File: src/rtl/response_rx_if.sv
// Signal bundle between the xmodem sender control FSM (master) and response_rx (slave).
interface response_rx_if;
    logic       get_response;
    logic       rx;
    logic [7:0] data;
    logic       data_valid;
    logic       saw_ack;
    logic       saw_nak;
    logic       saw_c;
    logic       timed_out;
    logic       frame_err;
    logic       busy;

    modport master (
        output get_response, rx,
        input  data, data_valid, saw_ack, saw_nak, saw_c, timed_out, frame_err, busy
    );

    modport slave (
        input  get_response, rx,
        output data, data_valid, saw_ack, saw_nak, saw_c, timed_out, frame_err, busy
    );
endinterface

File: src/rtl/response_rx.sv
// response_rx: waits for one response byte (start 0, 8 bits MSB first, stop 1, one bit per clk).
// Optional macro RX_SYNC_EN inserts a two-flop rx synchronizer ahead of the FSM.
module response_rx #(
    parameter int TIMEOUT_CYCLES = 1048576,
    parameter int CNT_W          = 21
) (
    input logic          clk,
    input logic          rst_n,
    response_rx_if.slave bus
);
    localparam logic [1:0] ST_IDLE       = 2'd0;
    localparam logic [1:0] ST_WAIT_START = 2'd1;
    localparam logic [1:0] ST_DATA       = 2'd2;
    localparam logic [1:0] ST_STOP       = 2'd3;

    localparam logic [CNT_W-1:0] TIMER_LAST = CNT_W'(TIMEOUT_CYCLES - 1);
    localparam logic [7:0]       CH_ACK     = 8'h06;
    localparam logic [7:0]       CH_NAK     = 8'h15;
    localparam logic [7:0]       CH_C       = 8'h43;

    logic [1:0]       state;
    logic [CNT_W-1:0] timer;
    logic [2:0]       bit_cnt;
    logic [7:0]       shift_q;
    logic [7:0]       data_q;
    logic             dv_q;
    logic             ack_q;
    logic             nak_q;
    logic             c_q;
    logic             to_q;
    logic             fe_q;
    logic             busy_q;
    logic             rx_s;

`ifdef RX_SYNC_EN
    logic rx_p0;
    logic rx_p1;

    // rx crosses in from another clock domain; idle-high reset avoids a false start bit
    always_ff @(posedge clk or negedge rst_n) begin
        if (!rst_n) begin
            rx_p0 <= 1'b1;
            rx_p1 <= 1'b1;
        end else begin
            rx_p0 <= bus.rx;
            rx_p1 <= rx_p0;
        end
    end

    assign rx_s = rx_p1;
`else
    assign rx_s = bus.rx;
`endif

    always_ff @(posedge clk or negedge rst_n) begin
        if (!rst_n) begin
            state   <= ST_IDLE;
            timer   <= '0;
            bit_cnt <= '0;
            shift_q <= '0;
            data_q  <= '0;
            dv_q    <= 1'b0;
            ack_q   <= 1'b0;
            nak_q   <= 1'b0;
            c_q     <= 1'b0;
            to_q    <= 1'b0;
            fe_q    <= 1'b0;
            busy_q  <= 1'b0;
        end else begin
            dv_q  <= 1'b0;
            ack_q <= 1'b0;
            nak_q <= 1'b0;
            c_q   <= 1'b0;
            to_q  <= 1'b0;
            fe_q  <= 1'b0;
            case (state)
                ST_IDLE: begin
                    if (bus.get_response) begin
                        state  <= ST_WAIT_START;
                        timer  <= '0;
                        busy_q <= 1'b1;
                    end
                end
                ST_WAIT_START: begin
                    // start bit has priority over an expiring timer
                    if (!rx_s) begin
                        state   <= ST_DATA;
                        bit_cnt <= 3'd7;
                    end else if (timer == TIMER_LAST) begin
                        state  <= ST_IDLE;
                        to_q   <= 1'b1;
                        busy_q <= 1'b0;
                    end else begin
                        timer <= timer + 1'b1;
                    end
                end
                ST_DATA: begin
                    shift_q[bit_cnt] <= rx_s;
                    bit_cnt          <= bit_cnt - 1'b1;
                    if (bit_cnt == 3'd0) begin
                        state <= ST_STOP;
                    end
                end
                ST_STOP: begin
                    state  <= ST_IDLE;
                    busy_q <= 1'b0;
                    if (rx_s) begin
                        data_q <= shift_q;
                        dv_q   <= 1'b1;
                        ack_q  <= (shift_q == CH_ACK);
                        nak_q  <= (shift_q == CH_NAK);
                        c_q    <= (shift_q == CH_C);
                    end else begin
                        fe_q <= 1'b1;
                    end
                end
                default: begin
                    state  <= ST_IDLE;
                    busy_q <= 1'b0;
                end
            endcase
        end
    end

    assign bus.data       = data_q;
    assign bus.data_valid = dv_q;
    assign bus.saw_ack    = ack_q;
    assign bus.saw_nak    = nak_q;
    assign bus.saw_c      = c_q;
    assign bus.timed_out  = to_q;
    assign bus.frame_err  = fe_q;
    assign bus.busy       = busy_q;

endmodule

File: src/flat_wrapper.sv
// flat-port wrapper written by rule: the top's interface ports become plain ports
module response_rx_flat 
#(
    parameter int TIMEOUT_CYCLES = 1048576,
    parameter int CNT_W          = 21
)
  (clk, rst_n, bus_get_response, bus_rx, bus_data, bus_data_valid, bus_saw_ack, bus_saw_nak, bus_saw_c, bus_timed_out, bus_frame_err, bus_busy);
  response_rx_if bus_i ();
  input logic clk;
  input logic rst_n;
  input wire logic [$bits(bus_i.get_response)-1:0] bus_get_response;
  input wire logic [$bits(bus_i.rx)-1:0] bus_rx;
  output wire logic [$bits(bus_i.data)-1:0] bus_data;
  output wire logic [$bits(bus_i.data_valid)-1:0] bus_data_valid;
  output wire logic [$bits(bus_i.saw_ack)-1:0] bus_saw_ack;
  output wire logic [$bits(bus_i.saw_nak)-1:0] bus_saw_nak;
  output wire logic [$bits(bus_i.saw_c)-1:0] bus_saw_c;
  output wire logic [$bits(bus_i.timed_out)-1:0] bus_timed_out;
  output wire logic [$bits(bus_i.frame_err)-1:0] bus_frame_err;
  output wire logic [$bits(bus_i.busy)-1:0] bus_busy;
  assign bus_i.get_response = bus_get_response;
  assign bus_i.rx = bus_rx;
  assign bus_data = bus_i.data;
  assign bus_data_valid = bus_i.data_valid;
  assign bus_saw_ack = bus_i.saw_ack;
  assign bus_saw_nak = bus_i.saw_nak;
  assign bus_saw_c = bus_i.saw_c;
  assign bus_timed_out = bus_i.timed_out;
  assign bus_frame_err = bus_i.frame_err;
  assign bus_busy = bus_i.busy;
  response_rx #(.TIMEOUT_CYCLES(TIMEOUT_CYCLES), .CNT_W(CNT_W)) u_core (.clk(clk), .rst_n(rst_n), .bus(bus_i));
endmodule
File: config.mk
export PLATFORM = ihp-sg13g2
export DESIGN_NAME = response_rx_flat
export DESIGN_NICKNAME = d
export VERILOG_FILES = /design/src/rtl/response_rx_if.sv /design/src/rtl/response_rx.sv /design/src/flat_wrapper.sv
export SDC_FILE = /design/constraint.sdc
export NUM_CORES = 1
export LEC_CHECK = 0
export BUFFER_PORTS_ARGS = -buffer_cell sg13g2_buf_1
export CELL_PAD_IN_SITES_DETAIL_PLACEMENT = 1
export CELL_PAD_IN_SITES_GLOBAL_PLACEMENT = 1
export CORE_AREA = 24 24 108 152
export CTS_CLUSTER_DIAMETER = 200
export DETAILED_ROUTE_END_ITERATION = 8
export DIE_AREA = 0 0 132 176
export PLACE_DENSITY_LB_ADDON = 0.1
export SLEW_MARGIN = 40
export SYNTH_ARGS = -nofsm -noshare
export SYNTH_HDL_FRONTEND = slang
export SYNTH_SLANG_ARGS = --single-unit
File: constraint.sdc
create_clock -name clk -period 1.33 [get_ports clk]
set_clock_uncertainty 0.05 [all_clocks]
set_input_delay 0.133 -clock clk [delete_from_list [all_inputs] [get_ports clk]]
set_output_delay 0.133 -clock clk [all_outputs]
set_load 0.1 [all_outputs]
File: ihp-sg13g2_excerpts/config.mk
# Excerpt of ihp-sg13g2/config.mk
# The design's config.mk overrides what is set with ?=.
export DONT_USE_CELLS += \
sg13g2_lgcp_1 \
sg13g2_sighold \
sg13g2_slgcp_1 \
sg13g2_dfrbp_2
export IO_PLACER_V ?= Metal2
export IO_PLACER_H ?= Metal3
export MIN_ROUTING_LAYER    ?= Metal2
export MAX_ROUTING_LAYER    ?= Metal5
File: ihp-sg13g2_excerpts/tech.lef
# Excerpt of ihp-sg13g2/lef/sg13g2_tech.lef
LAYER Metal1
  TYPE ROUTING ;
  DIRECTION HORIZONTAL ;
  PITCH 0.42 ;
  WIDTH 0.16 ;
END Metal1
LAYER Metal2
  TYPE ROUTING ;
  DIRECTION VERTICAL ;
  PITCH 0.48 ;
  WIDTH 0.20 ;
END Metal2
LAYER Metal3
  TYPE ROUTING ;
  DIRECTION HORIZONTAL ;
  PITCH 0.42 ;
  WIDTH 0.20 ;
END Metal3
LAYER Metal4
  TYPE ROUTING ;
  DIRECTION VERTICAL ;
  PITCH 0.48 ;
  WIDTH 0.20 ;
END Metal4
LAYER Metal5
  TYPE ROUTING ;
  DIRECTION HORIZONTAL ;
  PITCH 0.42 ;
  WIDTH 0.20 ;
END Metal5
# Excerpt of ihp-sg13g2/lef/sg13g2_stdcell.lef
SITE CoreSite
  CLASS CORE ;
  SIZE 0.48 BY 3.78 ;
END CoreSite
File: ihp-sg13g2_excerpts/setRC.tcl
# Excerpt of ihp-sg13g2/setRC.tcl
# Resistance in kohm and capacitance in pF, per um of wire. Final timing uses extracted values instead.
set_layer_rc -layer Metal2 -resistance 2.53519E-03 -capacitance 1.69121E-04
set_layer_rc -layer Metal3 -resistance 1.54329E-03 -capacitance 1.82832E-04
set_layer_rc -layer Metal4 -resistance 6.31424E-04 -capacitance 1.66454E-04
set_layer_rc -layer Metal5 -resistance 6.84051E-04 -capacitance 8.57431E-05
set_wire_rc -signal -resistance 2.07259E-03 -capacitance 1.73072E-04
set_wire_rc -clock -resistance 2.48603E-03 -capacitance 1.44812E-04
File: ihp-sg13g2_excerpts/cells.lib
/* Parts of the Liberty data used for synthesis and timing (excerpt, values as in the source).
   Cells: for some kinds of gate, the type with the most total area after synthesis of the first
   run. It also covers part of the worst setup path after synthesis of the first run. Some of that
   path's arcs have their delay table, with only the index points near the path's slews and loads.
   The other tables are samples, cut to their first index points. Other cells, attributes and tables
   are omitted. */
/* ihp-sg13g2/lib/sg13g2_stdcell_typ_1p20V_25C.lib */
library (sg13g2_stdcell_typ_1p20V_25C) {
  delay_model : table_lookup;
  capacitive_load_unit (1,pf);
  leakage_power_unit : "1pW";
  time_unit : "1ns";
  voltage_unit : "1V";
  input_threshold_pct_fall : 50;
  input_threshold_pct_rise : 50;
  nom_temperature : 25;
  nom_voltage : 1.2;
  output_threshold_pct_fall : 50;
  output_threshold_pct_rise : 50;
  slew_lower_threshold_pct_fall : 20;
  slew_lower_threshold_pct_rise : 20;
  slew_upper_threshold_pct_fall : 80;
  slew_upper_threshold_pct_rise : 80;
  operating_conditions (sg13g2_stdcell_typ_1p20V_25C) {
    process : 1;
    temperature : 25;
    voltage : 1.2;
  }
  lu_table_template (TIMING_DELAY_7x7ds1) {
    variable_1 : input_net_transition;
    variable_2 : total_output_net_capacitance;
  }
  power_lut_template (passive_POWER_7x1ds1) {
    variable_1 : input_transition_time;
  }
  cell (sg13g2_buf_8) {
    area : 23.5872;
    pin (X) {
      direction : "output";
      function : "A";
      timing () {
        related_pin : "A";
        timing_sense : positive_unate;
        timing_type : combinational;
        cell_rise (TIMING_DELAY_7x7ds1) {
          index_1 ("0.0186, 0.0966");
          index_2 ("0.001, 0.1872");
          values ( \
            "0.0558704, 0.128711", \
            "0.0936785, 0.167695" \
          );
        }
      }
    }
    pin (A) {
      direction : "input";
      capacitance : 0.00856578;
      rise_capacitance : 0.00870885;
      fall_capacitance : 0.00842272;
    }
  }
  cell (sg13g2_dfrbpq_1) {
    area : 48.9888;
    cell_leakage_power : 510.516;
    pin (Q) {
      direction : "output";
      function : "IQ";
    }
    pin (CLK) {
      direction : "input";
      capacitance : 0.00276968;
      rise_capacitance : 0.00296935;
      fall_capacitance : 0.00253673;
      internal_power () {
        rise_power (passive_POWER_7x1ds1) {
          index_1 ("0.0186, 0.0966");
          values ( \
            "0.0110468, 0.0106605" \
          );
        }
      }
    }
    pin (D) {
      direction : "input";
      capacitance : 0.00141962;
      rise_capacitance : 0.00140953;
      fall_capacitance : 0.00142972;
    }
    pin (RESET_B) {
      direction : "input";
      capacitance : 0.00508666;
      rise_capacitance : 0.00509659;
      fall_capacitance : 0.00507838;
    }
    ff (IQ,IQN) {
      clear : "RESET_B'";
      clocked_on : "CLK";
      next_state : "D";
    }
  }
  cell (sg13g2_mux2_1) {
    area : 18.144;
    cell_leakage_power : 246.339;
    pin (X) {
      direction : "output";
      function : "(!S*A0)+(S*A1)";
    }
    pin (A0) {
      direction : "input";
      capacitance : 0.00278055;
      rise_capacitance : 0.00282301;
      fall_capacitance : 0.00273808;
    }
    pin (A1) {
      direction : "input";
      capacitance : 0.00288461;
      rise_capacitance : 0.0029269;
      fall_capacitance : 0.00284232;
    }
    pin (S) {
      direction : "input";
      capacitance : 0.00505031;
      rise_capacitance : 0.00509659;
      fall_capacitance : 0.00500403;
    }
  }
  cell (sg13g2_nand3_1) {
    area : 9.072;
    cell_leakage_power : 87.1848;
    pin (Y) {
      direction : "output";
      function : "!(A*B*C)";
      timing () {
        related_pin : "B";
        timing_sense : negative_unate;
        timing_type : combinational;
        cell_fall (TIMING_DELAY_7x7ds1) {
          index_1 ("0.0186, 0.0966");
          index_2 ("0.001, 0.0234");
          values ( \
            "0.0533148, 0.188643", \
            "0.0793009, 0.223065" \
          );
        }
      }
    }
    pin (A) {
      direction : "input";
      capacitance : 0.00287977;
      rise_capacitance : 0.00291574;
      fall_capacitance : 0.0028438;
    }
    pin (B) {
      direction : "input";
      capacitance : 0.00300949;
      rise_capacitance : 0.00311491;
      fall_capacitance : 0.00290407;
    }
    pin (C) {
      direction : "input";
      capacitance : 0.00297917;
      rise_capacitance : 0.00310025;
      fall_capacitance : 0.00285809;
    }
  }
  cell (sg13g2_nor4_2) {
    area : 21.7728;
    pin (Y) {
      direction : "output";
      function : "!(A+B+C+D)";
      timing () {
        related_pin : "C";
        timing_sense : negative_unate;
        timing_type : combinational;
        cell_rise (TIMING_DELAY_7x7ds1) {
          index_1 ("0.0186, 0.0966");
          index_2 ("0.001, 0.0468");
          values ( \
            "0.0914896, 0.366506", \
            "0.115165, 0.392629" \
          );
        }
      }
    }
    pin (A) {
      direction : "input";
      capacitance : 0.00575888;
      rise_capacitance : 0.00569235;
      fall_capacitance : 0.0058254;
    }
    pin (B) {
      direction : "input";
      capacitance : 0.00571716;
      rise_capacitance : 0.00569981;
      fall_capacitance : 0.0057345;
    }
    pin (C) {
      direction : "input";
      capacitance : 0.00567206;
      rise_capacitance : 0.00570015;
      fall_capacitance : 0.00564397;
    }
    pin (D) {
      direction : "input";
      capacitance : 0.00553397;
      rise_capacitance : 0.00571868;
      fall_capacitance : 0.00534926;
    }
  }
  cell (sg13g2_o21ai_1) {
    area : 9.072;
    pin (Y) {
      direction : "output";
      function : "!((A1+A2)*B1)";
      timing () {
        related_pin : "A2";
        timing_sense : negative_unate;
        timing_type : combinational;
        cell_rise (TIMING_DELAY_7x7ds1) {
          index_1 ("0.0966, 0.174, 0.3294");
          index_2 ("0.001, 0.0234");
          values ( \
            "0.0878974, 0.251992", \
            "0.108542, 0.286795", \
            "0.138326, 0.351492" \
          );
        }
      }
    }
    pin (A1) {
      direction : "input";
      capacitance : 0.00337155;
      rise_capacitance : 0.00346418;
      fall_capacitance : 0.00327892;
    }
    pin (A2) {
      direction : "input";
      capacitance : 0.0033406;
      rise_capacitance : 0.00352754;
      fall_capacitance : 0.00315366;
    }
    pin (B1) {
      direction : "input";
      capacitance : 0.00320963;
      rise_capacitance : 0.00329962;
      fall_capacitance : 0.00311964;
    }
  }
}
## Word level (Yosys, flattened, before mapping)

Cells that the tools add are included.

| word-level totals | value |
|---|---|
| output and inout bits | 15 |
| bits in registers | 49 |
| input bits | 4 |
| logic and storage cells | 72 |

| operators by class | value |
|---|---|
| $add $sub $neg | 2 |
| equality and inequality tests | 14 |
| order comparisons | 2 |
| reduce and logical (&&, ||, !) cells | 11 |
| muxes and demuxes | 31 |

Operators with widths:

| operator | number |
|---|---|
| $mux W21 | 3 |
| $pmux W21 S2 | 1 |
| $add A21 B1 Y21 const B | 1 |
| $eq A21 B20 Y1 const B | 1 |
| $mux W1 | 17 |
| $bwmux W8 | 1 |
| $eq A8 B3 Y1 const B | 1 |
| $eq A8 B5 Y1 const B | 1 |
| $eq A8 B7 Y1 const B | 1 |
| $mux W2 | 4 |
| $ne A2 B2 Y1 const B | 4 |
| $pmux W2 S4 | 1 |
| $reduce_and A4 Y1 | 2 |
| $pmux W3 S2 | 1 |
| $eq A2 B2 Y1 const B | 2 |
| $lt A3 B4 Y1 const B | 1 |
| $ne A2 B1 Y1 const B | 2 |
| $reduce_and A2 Y1 | 2 |
| $reduce_bool A2 Y1 | 2 |
| $demux W1 S3 | 1 |
| $ge A3 B1 Y1 const B | 1 |
| $logic_not A3 Y1 | 1 |
| $mux W3 | 1 |
| $ne A3 B2 Y1 const B | 1 |
| 7 further kinds | 7 |

## Longest topological paths before layout

Gate-level depths: netlist of the first run.

| depth | value |
|---|---|
| depth after elaboration | 5 |
| mapped depth | 7 |
| gate-level depth less buffers | 5 |

## Least setup slack after synthesis of the first run

OpenSTA, ideal clock, no wires.

| timing path | value |
|---|---|
| path type | flip-flop to flip-flop |
| from | register u_core.timer[0] |
| to | register u_core.timer[0] |
| clock period less this slack | 1.286 ns |
| arrival time | 1.105 ns |
| stages on the path, launching flop included | 8 |
| buffers on the path | 2 |
| setup slack | 0.044 ns |
| setup time | 0.131 ns |
| data required time | 1.149 ns |
| path through | dfrbpq_1 nand3_1 buf_1 nor4_2 a21o_2 buf_8 o21ai_1 o21ai_1 |

| between the ends | value |
|---|---|
| cells in the longest elaborated chain, start to end | 4 |
| elaborated cells on any way between the ends | 7 |
| classes of those cells | 1 x add/sub; 2 x eq/ne; 3 x mux; 1 x reduce/logical |

RTL lines:

| item | line | RTL |
|---|---|---|
| from (decl) | response_rx.sv:22 | `logic [CNT_W-1:0] timer;` |
| from (signal assigned) | response_rx.sv:94 | `timer <= timer + 1'b1;` |
| $add A21 B1 Y21 | response_rx.sv:94 |  |
| $mux W21 | response_rx.sv:89 | `end else if (timer == TIMER_LAST) begin` |
| $mux W21 | response_rx.sv:86 | `if (!rx_s) begin` |
| $pmux W21 S2 | response_rx.sv:76 | `case (state)` |

Several ways; a longest one is shown, not always the timed one. The select of a mux whose other input is x is not followed.
A chain may end at the register's enable or synchronous reset.

## Worst setup path after layout of the first run

| timing path | value |
|---|---|
| from | register u_core.timer[5] |
| to | register u_core.timer[12] |

The elaborated chain is that of the path after synthesis.

## Cells and area after synthesis of the first run, for the excerpt's cell types

Cells by type:

| cell | number | area (um2) |
|---|---|---|
| dfrbpq_1 | 49 | 2400.5 |
| mux2_1 | 14 | 254.0 |
| nand3_1 | 19 | 172.4 |
| o21ai_1 | 19 | 172.4 |
| buf_8 | 1 | 23.6 |
| nor4_2 | 1 | 21.8 |
| types not in the excerpt (23) | 154 | 1354.8 |
| all cells | 257 | 4399.4 |

## Cell delays on the worst setup path before layout of the first run

OpenSTA, ideal clock, no wires.

| launch | value |
|---|---|
| path type | flip-flop to flip-flop |
| launch clock arrival | 0.0000 ns |

Arc by arc:

| cell | arc | edges | input transition (ns) | fanout | load (pF) | cell delay (ns) | arrival at the output (ns) |
|---|---|---|---|---|---|---|---|
| dfrbpq_1 | CLK->Q | rise->rise | 0.0000 | 4 | 0.0121 | 0.1795 | 0.1795 |
| nand3_1 | B->Y | rise->fall | 0.0596 | 1 | 0.0022 | 0.0747 | 0.2542 |
| buf_1 | A->X | fall->fall | 0.0487 | 7 | 0.0224 | 0.1187 | 0.3729 |
| nor4_2 | C->Y | fall->rise | 0.0773 | 8 | 0.0262 | 0.2618 | 0.6347 |
| a21o_2 | A1->X | rise->rise | 0.2802 | 2 | 0.0114 | 0.1971 | 0.8318 |
| buf_8 | A->X | rise->rise | 0.0492 | 10 | 0.0315 | 0.0827 | 0.9145 |
| o21ai_1 | B1->Y | rise->fall | 0.0304 | 5 | 0.0150 | 0.0950 | 1.0094 |
| o21ai_1 | A2->Y | fall->rise | 0.1139 | 1 | 0.0014 | 0.0956 | 1.1050 |

| end of the path | value |
|---|---|
| arrival time | 1.1050 ns |
| data required time | 1.1493 ns |
| setup slack | 0.0443 ns |

==> results of run 1 <==
[logic make-up after synthesis]
group	synth area share
buf+inv	0.0532
flops	0.546
compound gates	0.136
simple gates	0.207
mux	0.0577
[routing by layer]
layer	vias to the layer above	track usage	wire, um
Metal1	1091	-	-
Metal2	1024	0.160	5440
Metal3	31	0.0719	3390
Metal4	0	0	131
Metal5	-	0	0
[report_power, final]
group / switching [uW] / total, uW / internal, uW
combinational: 922 / 1320 / 396
clock: 335 / 600 / 265
sequential: 182 / 2740 / 2560
[synthesized netlist by cell type, types with 2 or more instances]
| master | instances | area (um2) |
|---|---|---|
| a21o_1 | 5 | 63.5 |
| a21oi_1 | 17 | 154 |
| a221oi_1 | 2 | 29.0 |
| a22oi_1 | 14 | 152 |
| and2_1 | 4 | 36.3 |
| and4_1 | 2 | 29.0 |
| buf_1 | 9 | 65.3 |
| dfrbpq_1 | 49 | 2400 |
| inv_1 | 25 | 136 |
| mux2_1 | 14 | 254 |
| nand2_1 | 22 | 160 |
| nand2b_1 | 3 | 27.2 |
| nand3_1 | 19 | 172 |
| nand3b_1 | 5 | 63.5 |
| nand4_1 | 8 | 87.1 |
| nor2_1 | 15 | 109 |
| nor2b_1 | 3 | 27.2 |
| nor3_1 | 6 | 54.4 |
| nor4_1 | 4 | 43.5 |
| o21ai_1 | 19 | 172 |
| or2_1 | 3 | 27.2 |
| or3_1 | 2 | 25.4 |
[final cells by class]
class | instances | area (um2)
clock buffer | 9 | 131
inverter | 25 | 136
clock inverter | 7 | 38.1
timing repair buffer | 68 | 532
fill | 740 | 5450
sequential | 49 | 2410
multi-input combinational | 172 | 1780
[tightest hold or removal path, cell delays in order]
cell	delay (ns)
buf_1	0.07
nand3_1	0.09
nor4_1	0.07
and2_1	0.07
[state kept, by name, indices dropped and copies added, names as in the netlist]
| signal | count |
|---|---|
| u_core.bit_cnt | 3 |
| u_core.bus.timed_out | 1 |
| u_core.bus.data_valid | 1 |
| u_core.bus.saw_c | 1 |
| u_core.bus.saw_nak | 1 |
| u_core.bus.saw_ack | 1 |
| u_core.bus.frame_err | 1 |
| u_core.bus.busy | 1 |
| u_core.shift_q | 8 |
| u_core.timer | 21 |
| u_core.state | 2 |
| u_core.bus.data | 8 |
[stage by stage]
step | cells | instance area [um2] | hold WS (ns) | TNS, ns
after floorplan | 257 | 4400 | 0.180 | 0
after global placement | 308 | 4770 | 0.220 | 0
after detailed placement | 308 | 4770 | 0.224 | 0
after CTS | 324 | 4940 | 0.179 | 0
after global routing | 330 | 5030 | 0.179 | -0.0437
final | 330 | 5030 | 0.188 | 0
[worst paths after layout]
| check | slack (ns) | to | cells after the start | start |
|---|---|---|---|---|
| min in group asynchronous | 0.26 | u_core.bus.saw_ack | 1 | rst_n |
| setup / recovery | 0.08 | u_core.timer[12] | 7 | u_core.timer[5] |
| hold reg to reg | 0.23 | u_core.bus.data[4] | 2 | u_core.bus.data[4] |
| max in group asynchronous | 0.70 | u_core.bit_cnt[2] | 2 | rst_n |
| hold / removal | 0.19 | u_core.bus.saw_ack | 4 | bus_rx |
| setup reg to reg | 0.08 | u_core.timer[12] | 7 | u_core.timer[5] |
[repair_timing]
action / CTS / global route
setup buffers: 0 / 6
endpoints found under the setup margin: 0 / 22
resized for setup: 0 / 9
==> impl_metrics.json, run 1 <==
{
  "outcome": "finished clean",
  "num-nets-final": 329,
  "cp.arrival_ns": 1.32,
  "syn2layout_area_growth_pct": 14.3,
  "gp_congestion": 0.489,
  "ys_ff_latch": 49,
  "vias_per_cell": 6.50,
  "fp.coreArea_um2": 10500,
  "overflow": 0,
  "startpoint_type": "flop",
  "power_density_nw_per_um2": 927,
  "worst-path-max-fanout": 5,
  "cts-root-buf": "buf_4",
  "htreeDepth": 3,
  "maxCapViolCount": 0,
  "grt_max_degree": 9,
  "clock_sinks": 49,
  "routedWlPerCell_um": 27.1,
  "fin_util": 0.480,
  "finalHoldViolCount": 0,
  "first_pass_iters": 4,
  "cts_tree": "done",
  "ys_seq_area_frac": 0.546,
  "avgSynthCellArea_um2": 17.1,
  "drv_fanout": 0,
  "path_cells": "buf_1, nand2_2, or4_1, a21o_1, buf_1, o21ai_1, nand3_1",
  "initialDrtViolationCount": 147,
  "hold_path.class": "in -> reg",
  "timing.final.crit_share": 0.942,
  "pre_cts_slack_ns": 0.0251,
  "grt_pass1_wl_um": 14200,
  "dp_hpwl_um": 6820,
  "finalSetupViolCount": 0,
  "layout_common_cells": "buf_1, dfrbpq_1, inv_1, nand2_1",
  "tightestPinTransition_ns": 0.435,
  "slew-limit-headroom": 0.827,
  "crit_path_end_kind": "flop",
  "peakVddDrop_uv": 9900,
  "vias": 2146,
  "synth_ff_type": "dfrbpq_1",
  "fp.dieH_um": 176,
  "cpPeakStageDelay_ns": 0.22,
  "rows": 33,
  "ant_nets": 0,
  "cp_num_buf_inv": 2,
  "clk_pin_slew_ns": 0.05,
  "syn_nets": 261,
  "cp_top_family": "simple AND/OR/NAND/NOR gates",
  "cp_common_cell": "buf_1",
  "cp.required_ns": 1.40,
  "synth_area_um2": 4400,
  "synth_cells": 257,
  "initial_core_util": 0.420,
  "cts_hold_buf": 0,
  "worstSetupPathType": "reg -> reg",
  "numCtsBuffers": 9,
  "drive_above_1_share": 0.0939,
  "antenna_cells": 0,
  "layout_commonest_cell": "buf_1",
  "max_freq_mhz": 798,
  "pin_count": 19,
  "grtUsageTotal": 0.0552,
  "n_tap_cell": 0,
  "die_x_um": 132,
  "p_leak_uw": 0.327,
  "io_buffers": 18,
  "drc_errors": 0,
  "period_minus_slack_ns": 1.25,
  "ys_warn_count": 1,
  "maxSlewViolCount": 0,
  "first_global_vias": 2120,
  "detail_route.wirelength_um": 8960,
  "setup_ws_ns": 0.0767,
  "cp_slowest_cell": "or4_1",
  "clockBufferDepth": 2,
  "synth.distinct_cells": 29,
  "total_power_uw": 4660,
  "antenna_found_initial": 0,
  "design.die.area_um2": 23200,
  "insertion_delay_ns": 0.24
}
No activity file was read; power rests on OpenSTA's default activity.
==> run 2: changes to the inputs <==
--- a/config.mk
+++ b/config.mk
@@ -13,6 +13,7 @@
 export DETAILED_ROUTE_END_ITERATION = 8
 export DIE_AREA = 0 0 132 176
 export PLACE_DENSITY_LB_ADDON = 0.1
+export SETUP_SLACK_MARGIN = 0.15
 export SLEW_MARGIN = 40
 export SYNTH_ARGS = -nofsm -noshare
 export SYNTH_HDL_FRONTEND = slang
==> run 2 against run 1 <==
Effect of this change: first-iteration DRC count decreased by 33%; register-to-register slack got worse by 0.03 ns; power increased by 3.1%; global-route usage about the same; non-clock buffer count increased by 28; cell count increased by 8.5%; via count increased by 1.9%.
==> impl_metrics.json, run 2 (synthesized netlist as in run 1, its figures left out) <==
{
  "drv_fanout": 0,
  "max_freq_mhz": 780,
  "path_cells": "nand3_1, buf_1, nor4_2, buf_2, buf_1, nand2_1, or2_1, a22oi_1",
  "ant_nets": 0,
  "overflow": 0,
  "grt_pass1_wl_um": 14500,
  "startpoint_type": "flop",
  "grtUsageTotal": 0.0554,
  "drc_errors": 0,
  "clockBufferDepth": 2,
  "vias": 2187,
  "largest_register_ff_count": 21,
  "drive_above_1_share": 0.134,
  "cp.required_ns": 1.39,
  "total_power_uw": 4810,
  "antenna_found_initial": 0,
  "layout_common_cells": "buf_1, dfrbpq_1, inv_1, nand2_1",
  "fp.dieH_um": 176,
  "worst-path-max-fanout": 4,
  "syn2layout_area_growth_pct": 21.9,
  "cp_slowest_cell": "nor4_2",
  "cp_top_family": "simple AND/OR/NAND/NOR gates",
  "htreeDepth": 3,
  "detail_route.wirelength_um": 9130,
  "first_global_vias": 2252,
  "stdcell_count": 358,
  "initialDrtViolationCount": 99,
  "cp_num_buf_inv": 3,
  "p_leak_uw": 0.307,
  "worstRegToRegCells": 8,
  "design.die.area_um2": 23200,
  "io_buffers": 18,
  "timing.final.crit_share": 0.964,
  "finalHoldViolCount": 0,
  "numCtsBuffers": 9,
  "period_minus_slack_ns": 1.28,
  "insertion_delay_ns": 0.23,
  "timing.rr.start": "u_core.timer[7]",
  "dp_hpwl_um": 6850,
  "n_tap_cell": 0,
  "crit_end": "u_core.timer[17]",
  "pin_count": 19,
  "slew-limit-headroom": 0.828,
  "vias_per_cell": 6.11,
  "maxCapViolCount": 0,
  "cts-root-buf": "buf_4",
  "tightestPinTransition_ns": 0.432,
  "die_x_um": 132,
  "power_density_nw_per_um2": 896,
  "regMostFlops": "u_core.timer",
  "place_inst": 324,
  "num-nets-final": 357,
  "fp.coreArea_um2": 10500,
  "worstSetupPathType": "reg -> reg",
  "cp.arrival_ns": 1.34,
  "cp_num_cells": 8,
  "outcome": "finished clean",
  "clk_pin_slew_ns": 0.05,
  "regToRegSetupSlack_ns": 0.05,
  "rsz0062_at_grt": "yes",
  "pre_cts_slack_ns": -0.0403,
  "r2r_end": "u_core.timer[17]",
  "initial_core_util": 0.420,
  "maxSlewViolCount": 0,
  "setup_ws_ns": 0.0478,
  "cts_hold_buf": 0,
  "crit_path_end_kind": "flop",
  "hold_path.class": "in -> async",
  "startpoint": "u_core.timer[7]",
  "cp_common_cell": "buf_1",
  "cpPeakStageDelay_ns": 0.20,
  "rows": 33,
  "antenna_cells": 0,
  "gp_congestion": 0.489,
  "routedWlPerCell_um": 25.5,
  "peakVddDrop_uv": 8930,
  "finalSetupViolCount": 0,
  "layout_commonest_cell": "buf_1",
  "fin_util": 0.512,
  "grt_max_degree": 9,
  "clock_sinks": 49,
  "first_pass_iters": 4,
  "cts_tree": "done"
}
run 2: cell types whose count changed in the layout (fill, tap and decap cells not counted), sizes merged:
| cell | before | now |
|---|---|---|
| buf | 77 | 105 |
run 2: where the power goes:
part / internal, uW / total, uW / switching [uW]
Clock: 265 / 599 / 333
Sequential: 2560 / 2750 / 184
Combinational: 491 / 1460 / 970
run 2: how the worst min path moves through the flow:
stage | from | to | cells past startpoint
floorplan | rst_n | u_core.bit_cnt[0] | 0
global placement | u_core.bus.data[4] | u_core.bus.data[4] | 2
detailed placement | u_core.bus.data[4] | u_core.bus.data[4] | 2
CTS | rst_n | u_core.timer[15] | 1
global route | rst_n | u_core.timer[12] | 1
finish | rst_n | u_core.timer[12] | 1
run 2: worst register-to-register path: stages, from the launching register on:
cell,delay (ns)
dfrbpq_2,0.19
nand3_1,0.12
buf_1,0.10
nor4_2,0.20
buf_2,0.15
buf_1,0.07
nand2_1,0.08
or2_1,0.13
a22oi_1,0.07
run 2: routing by layer:
| layer | global-route usage | vias to the layer above | wire length, um |
|---|---|---|---|
| Metal1 | - | 1149 | - |
| Metal2 | 0.159 | 1011 | 5620 |
| Metal3 | 0.0730 | 27 | 3420 |
| Metal4 | 0.000198 | 0 | 89 |
| Metal5 | 0 | - | 0 |
run 2: metrics by stage:
stage	TNS, ns	area (um2)	hold slack, ns
after detailed placement	-0.0473	4940	0.224
after CTS	0	5280	0.178
final	0	5360	0.178
after global placement	0	4940	0.220
after floorplan	0	4410	0.180
after global routing	-0.388	5360	0.187
run 2: area by class of cell:
type / count / area, um2
fillers: 739 / 5110
multi-input cells: 172 / 1840
repair buffers: 96 / 809
clock buffers: 9 / 131
flip-flops and latches: 49 / 2410
inverters: 25 / 138
clock inverters: 7 / 38.1
run 2: repair_timing:
item,4_1_cts,5_1_grt
pin swaps,25,18
setup buffers,13,5
endpoints found under the setup margin,22,37
gates resized for setup,15,14
==> run 3: changes to the inputs <==
--- a/config.mk
+++ b/config.mk
@@ -8,11 +8,11 @@
 export BUFFER_PORTS_ARGS = -buffer_cell sg13g2_buf_1
 export CELL_PAD_IN_SITES_DETAIL_PLACEMENT = 1
 export CELL_PAD_IN_SITES_GLOBAL_PLACEMENT = 1
-export CORE_AREA = 24 24 108 152
+export CORE_AREA = 18 18 102 146
 export CTS_CLUSTER_DIAMETER = 200
 export DETAILED_ROUTE_END_ITERATION = 8
-export DIE_AREA = 0 0 132 176
-export PLACE_DENSITY_LB_ADDON = 0.1
+export DIE_AREA = 0 0 120 164
+export PLACE_DENSITY = 0.77
 export SETUP_SLACK_MARGIN = 0.15
 export SLEW_MARGIN = 40
 export SYNTH_ARGS = -nofsm -noshare
==> run 3 against run 2 <==
Effect of this change: critical path type unchanged; sequential share of layout area rose by 1.5 points; highest routed layer unchanged; critical path depth fell by 2; power shrank 0.87%; combinational power shrank 4%; flip-flop and latch count did not move; non-clock buffer count is 21 lower; count of clock-buffer cells in the layout did not move; clock power about the same; largest cell class unchanged.
==> impl_metrics.json, run 3 (synthesized netlist as in run 1, its figures left out) <==
{
  "crit_path_end_kind": "flop",
  "largest_register_ff_count": 21,
  "first_pass_iters": 4,
  "clock_sinks": 49,
  "cts-root-buf": "buf_4",
  "detail_route.wirelength_um": 8620,
  "maxCapViolCount": 0,
  "slew-limit-headroom": 0.822,
  "grtUsageTotal": 0.0628,
  "path_cells": "nand4_1, nor4_2, buf_2, a21oi_2, a21o_1, a22oi_1",
  "design.die.area_um2": 19700,
  "placed_area_um2": 4740,
  "power_density_nw_per_um2": 911,
  "cp.required_ns": 1.38,
  "numCtsBuffers": 9,
  "drive_above_1_share": 0.181,
  "grt_pass1_wl_um": 13700,
  "rsz0062_at_grt": "yes",
  "antenna_cells": 0,
  "io_buffers": 18,
  "worst-path-max-fanout": 6,
  "gp_congestion": 0.436,
  "antenna_found_initial": 0,
  "regMostFlops": "u_core.timer",
  "finalHoldViolCount": 0,
  "worstSetupPathType": "reg -> reg",
  "htreeDepth": 3,
  "initialDrtViolationCount": 75,
  "layout_commonest_cell": "buf_1",
  "wl_metal4_um": 245,
  "cp_slowest_cell": "dfrbpq_2",
  "num-nets-final": 336,
  "drv_fanout": 0,
  "first_global_vias": 2132,
  "clockBufferDepth": 2,
  "overflow": 0,
  "maxSlewViolCount": 0,
  "rows": 33,
  "finalSetupViolCount": 0,
  "num-fill-cells": 728,
  "cpPeakStageDelay_ns": 0.21,
  "tightestPinTransition_ns": 0.446,
  "outcome": "finished clean",
  "insertion_delay_ns": 0.23,
  "stdcell_area_um2": 5230,
  "clk_pin_slew_ns": 0.06,
  "cts_tree": "done",
  "initial_core_util": 0.422,
  "hold_path.class": "in -> async",
  "vias_per_cell": 6.22,
  "cp_top_family": "compound AO/OA/AOI/OAI gates",
  "drc_errors": 0,
  "layout_common_cells": "buf_1, dfrbpq_1, inv_1",
  "n_tap_cell": 0,
  "die_x_um": 120,
  "ant_nets": 0,
  "fp.dieH_um": 164,
  "startpoint_type": "flop",
  "p_leak_uw": 0.312,
  "grt_max_degree": 9,
  "cp_num_buf_inv": 1,
  "peakVddDrop_uv": 6540,
  "syn2layout_area_growth_pct": 18.8,
  "max_freq_mhz": 805,
  "timing.final.crit_share": 0.934,
  "cp.arrival_ns": 1.29,
  "wl_metal3_um": 3070,
  "routedWlPerCell_um": 25.6,
  "period_minus_slack_ns": 1.24,
  "wl_metal2_um": 5300,
  "vias": 2096,
  "total_power_uw": 4760,
  "cts_hold_buf": 0,
  "dp_hpwl_um": 6230,
  "pin_count": 19,
  "fp.coreArea_um2": 10400
}
[run 3: changes by cell type in the layout (fill, tap and decap cells not counted), moves of 3 or more]
cell,delta
dfrbpq_1,-11
buf_1,-26
a21oi_1,+3
dfrbpq_2,+11
a21oi_2,-3
[run 3: timing repair]
item / 4_1_cts / 5_1_grt
setup buffers: 12 / 7
resized for setup: 21 / 22
endpoints found under the setup margin: 26 / 36
pin swaps: 21 / 17
[run 3: where the power goes]
group,internal (uW),switching [uW]
Sequential,2570,197
Combinational,469,927
Clock,265,332
Total,3310,1460
[run 3: cell type report]
type / count / area [um2] / area share
clock buffer: 9 / 131 / 0.0250
multi-input combinational: 172 / 1830 / 0.349
inverter: 25 / 136 / 0.0260
timing repair buffer: 75 / 670 / 0.128
sequential: 49 / 2430 / 0.465
clock inverter: 7 / 38.1 / 0.00729
[run 3: stage by stage]
stage	cells	hold slack (ns)	TNS, ns	setup slack, ns	utilization
6_report	337	0.127	0	0.0880	0.502
3_3_place_gp	302	0.220	-0.00421	-0.00421	0.455
2_1_floorplan	257	0.180	0	0.0577	-
3_5_place_dp	302	0.226	-0.0154	-0.0154	0.455
4_1_cts	330	0.124	0	0.134	0.486
5_1_grt	337	0.114	0	0.00260	0.502
[run 3: path summary, 6_finish.rpt]
path / start / end / slack, ns / cells after the start
hold reg to reg: u_core.bus.data[6] / u_core.bus.data[6] / 0.24 / 2
setup / recovery: u_core.timer[3] / u_core.timer[5] / 0.09 / 6
setup reg to reg: u_core.timer[3] / u_core.timer[5] / 0.09 / 6
max in group asynchronous: rst_n / u_core.shift_q[5] / 0.72 / 3
min in group clk: bus_rx / u_core.bus.saw_ack / 0.16 / 4
hold / removal: rst_n / u_core.timer[13] / 0.13 / 1
[run 3: routing by layer]
metal / global-route usage / vias up / share of wire
Metal1: - / 1105 / -
Metal2: 0.186 / 958 / 0.62
Metal3: 0.0775 / 33 / 0.36
Metal4: 0.00144 / 0 / 0.028
Metal5: 0 / - / 0
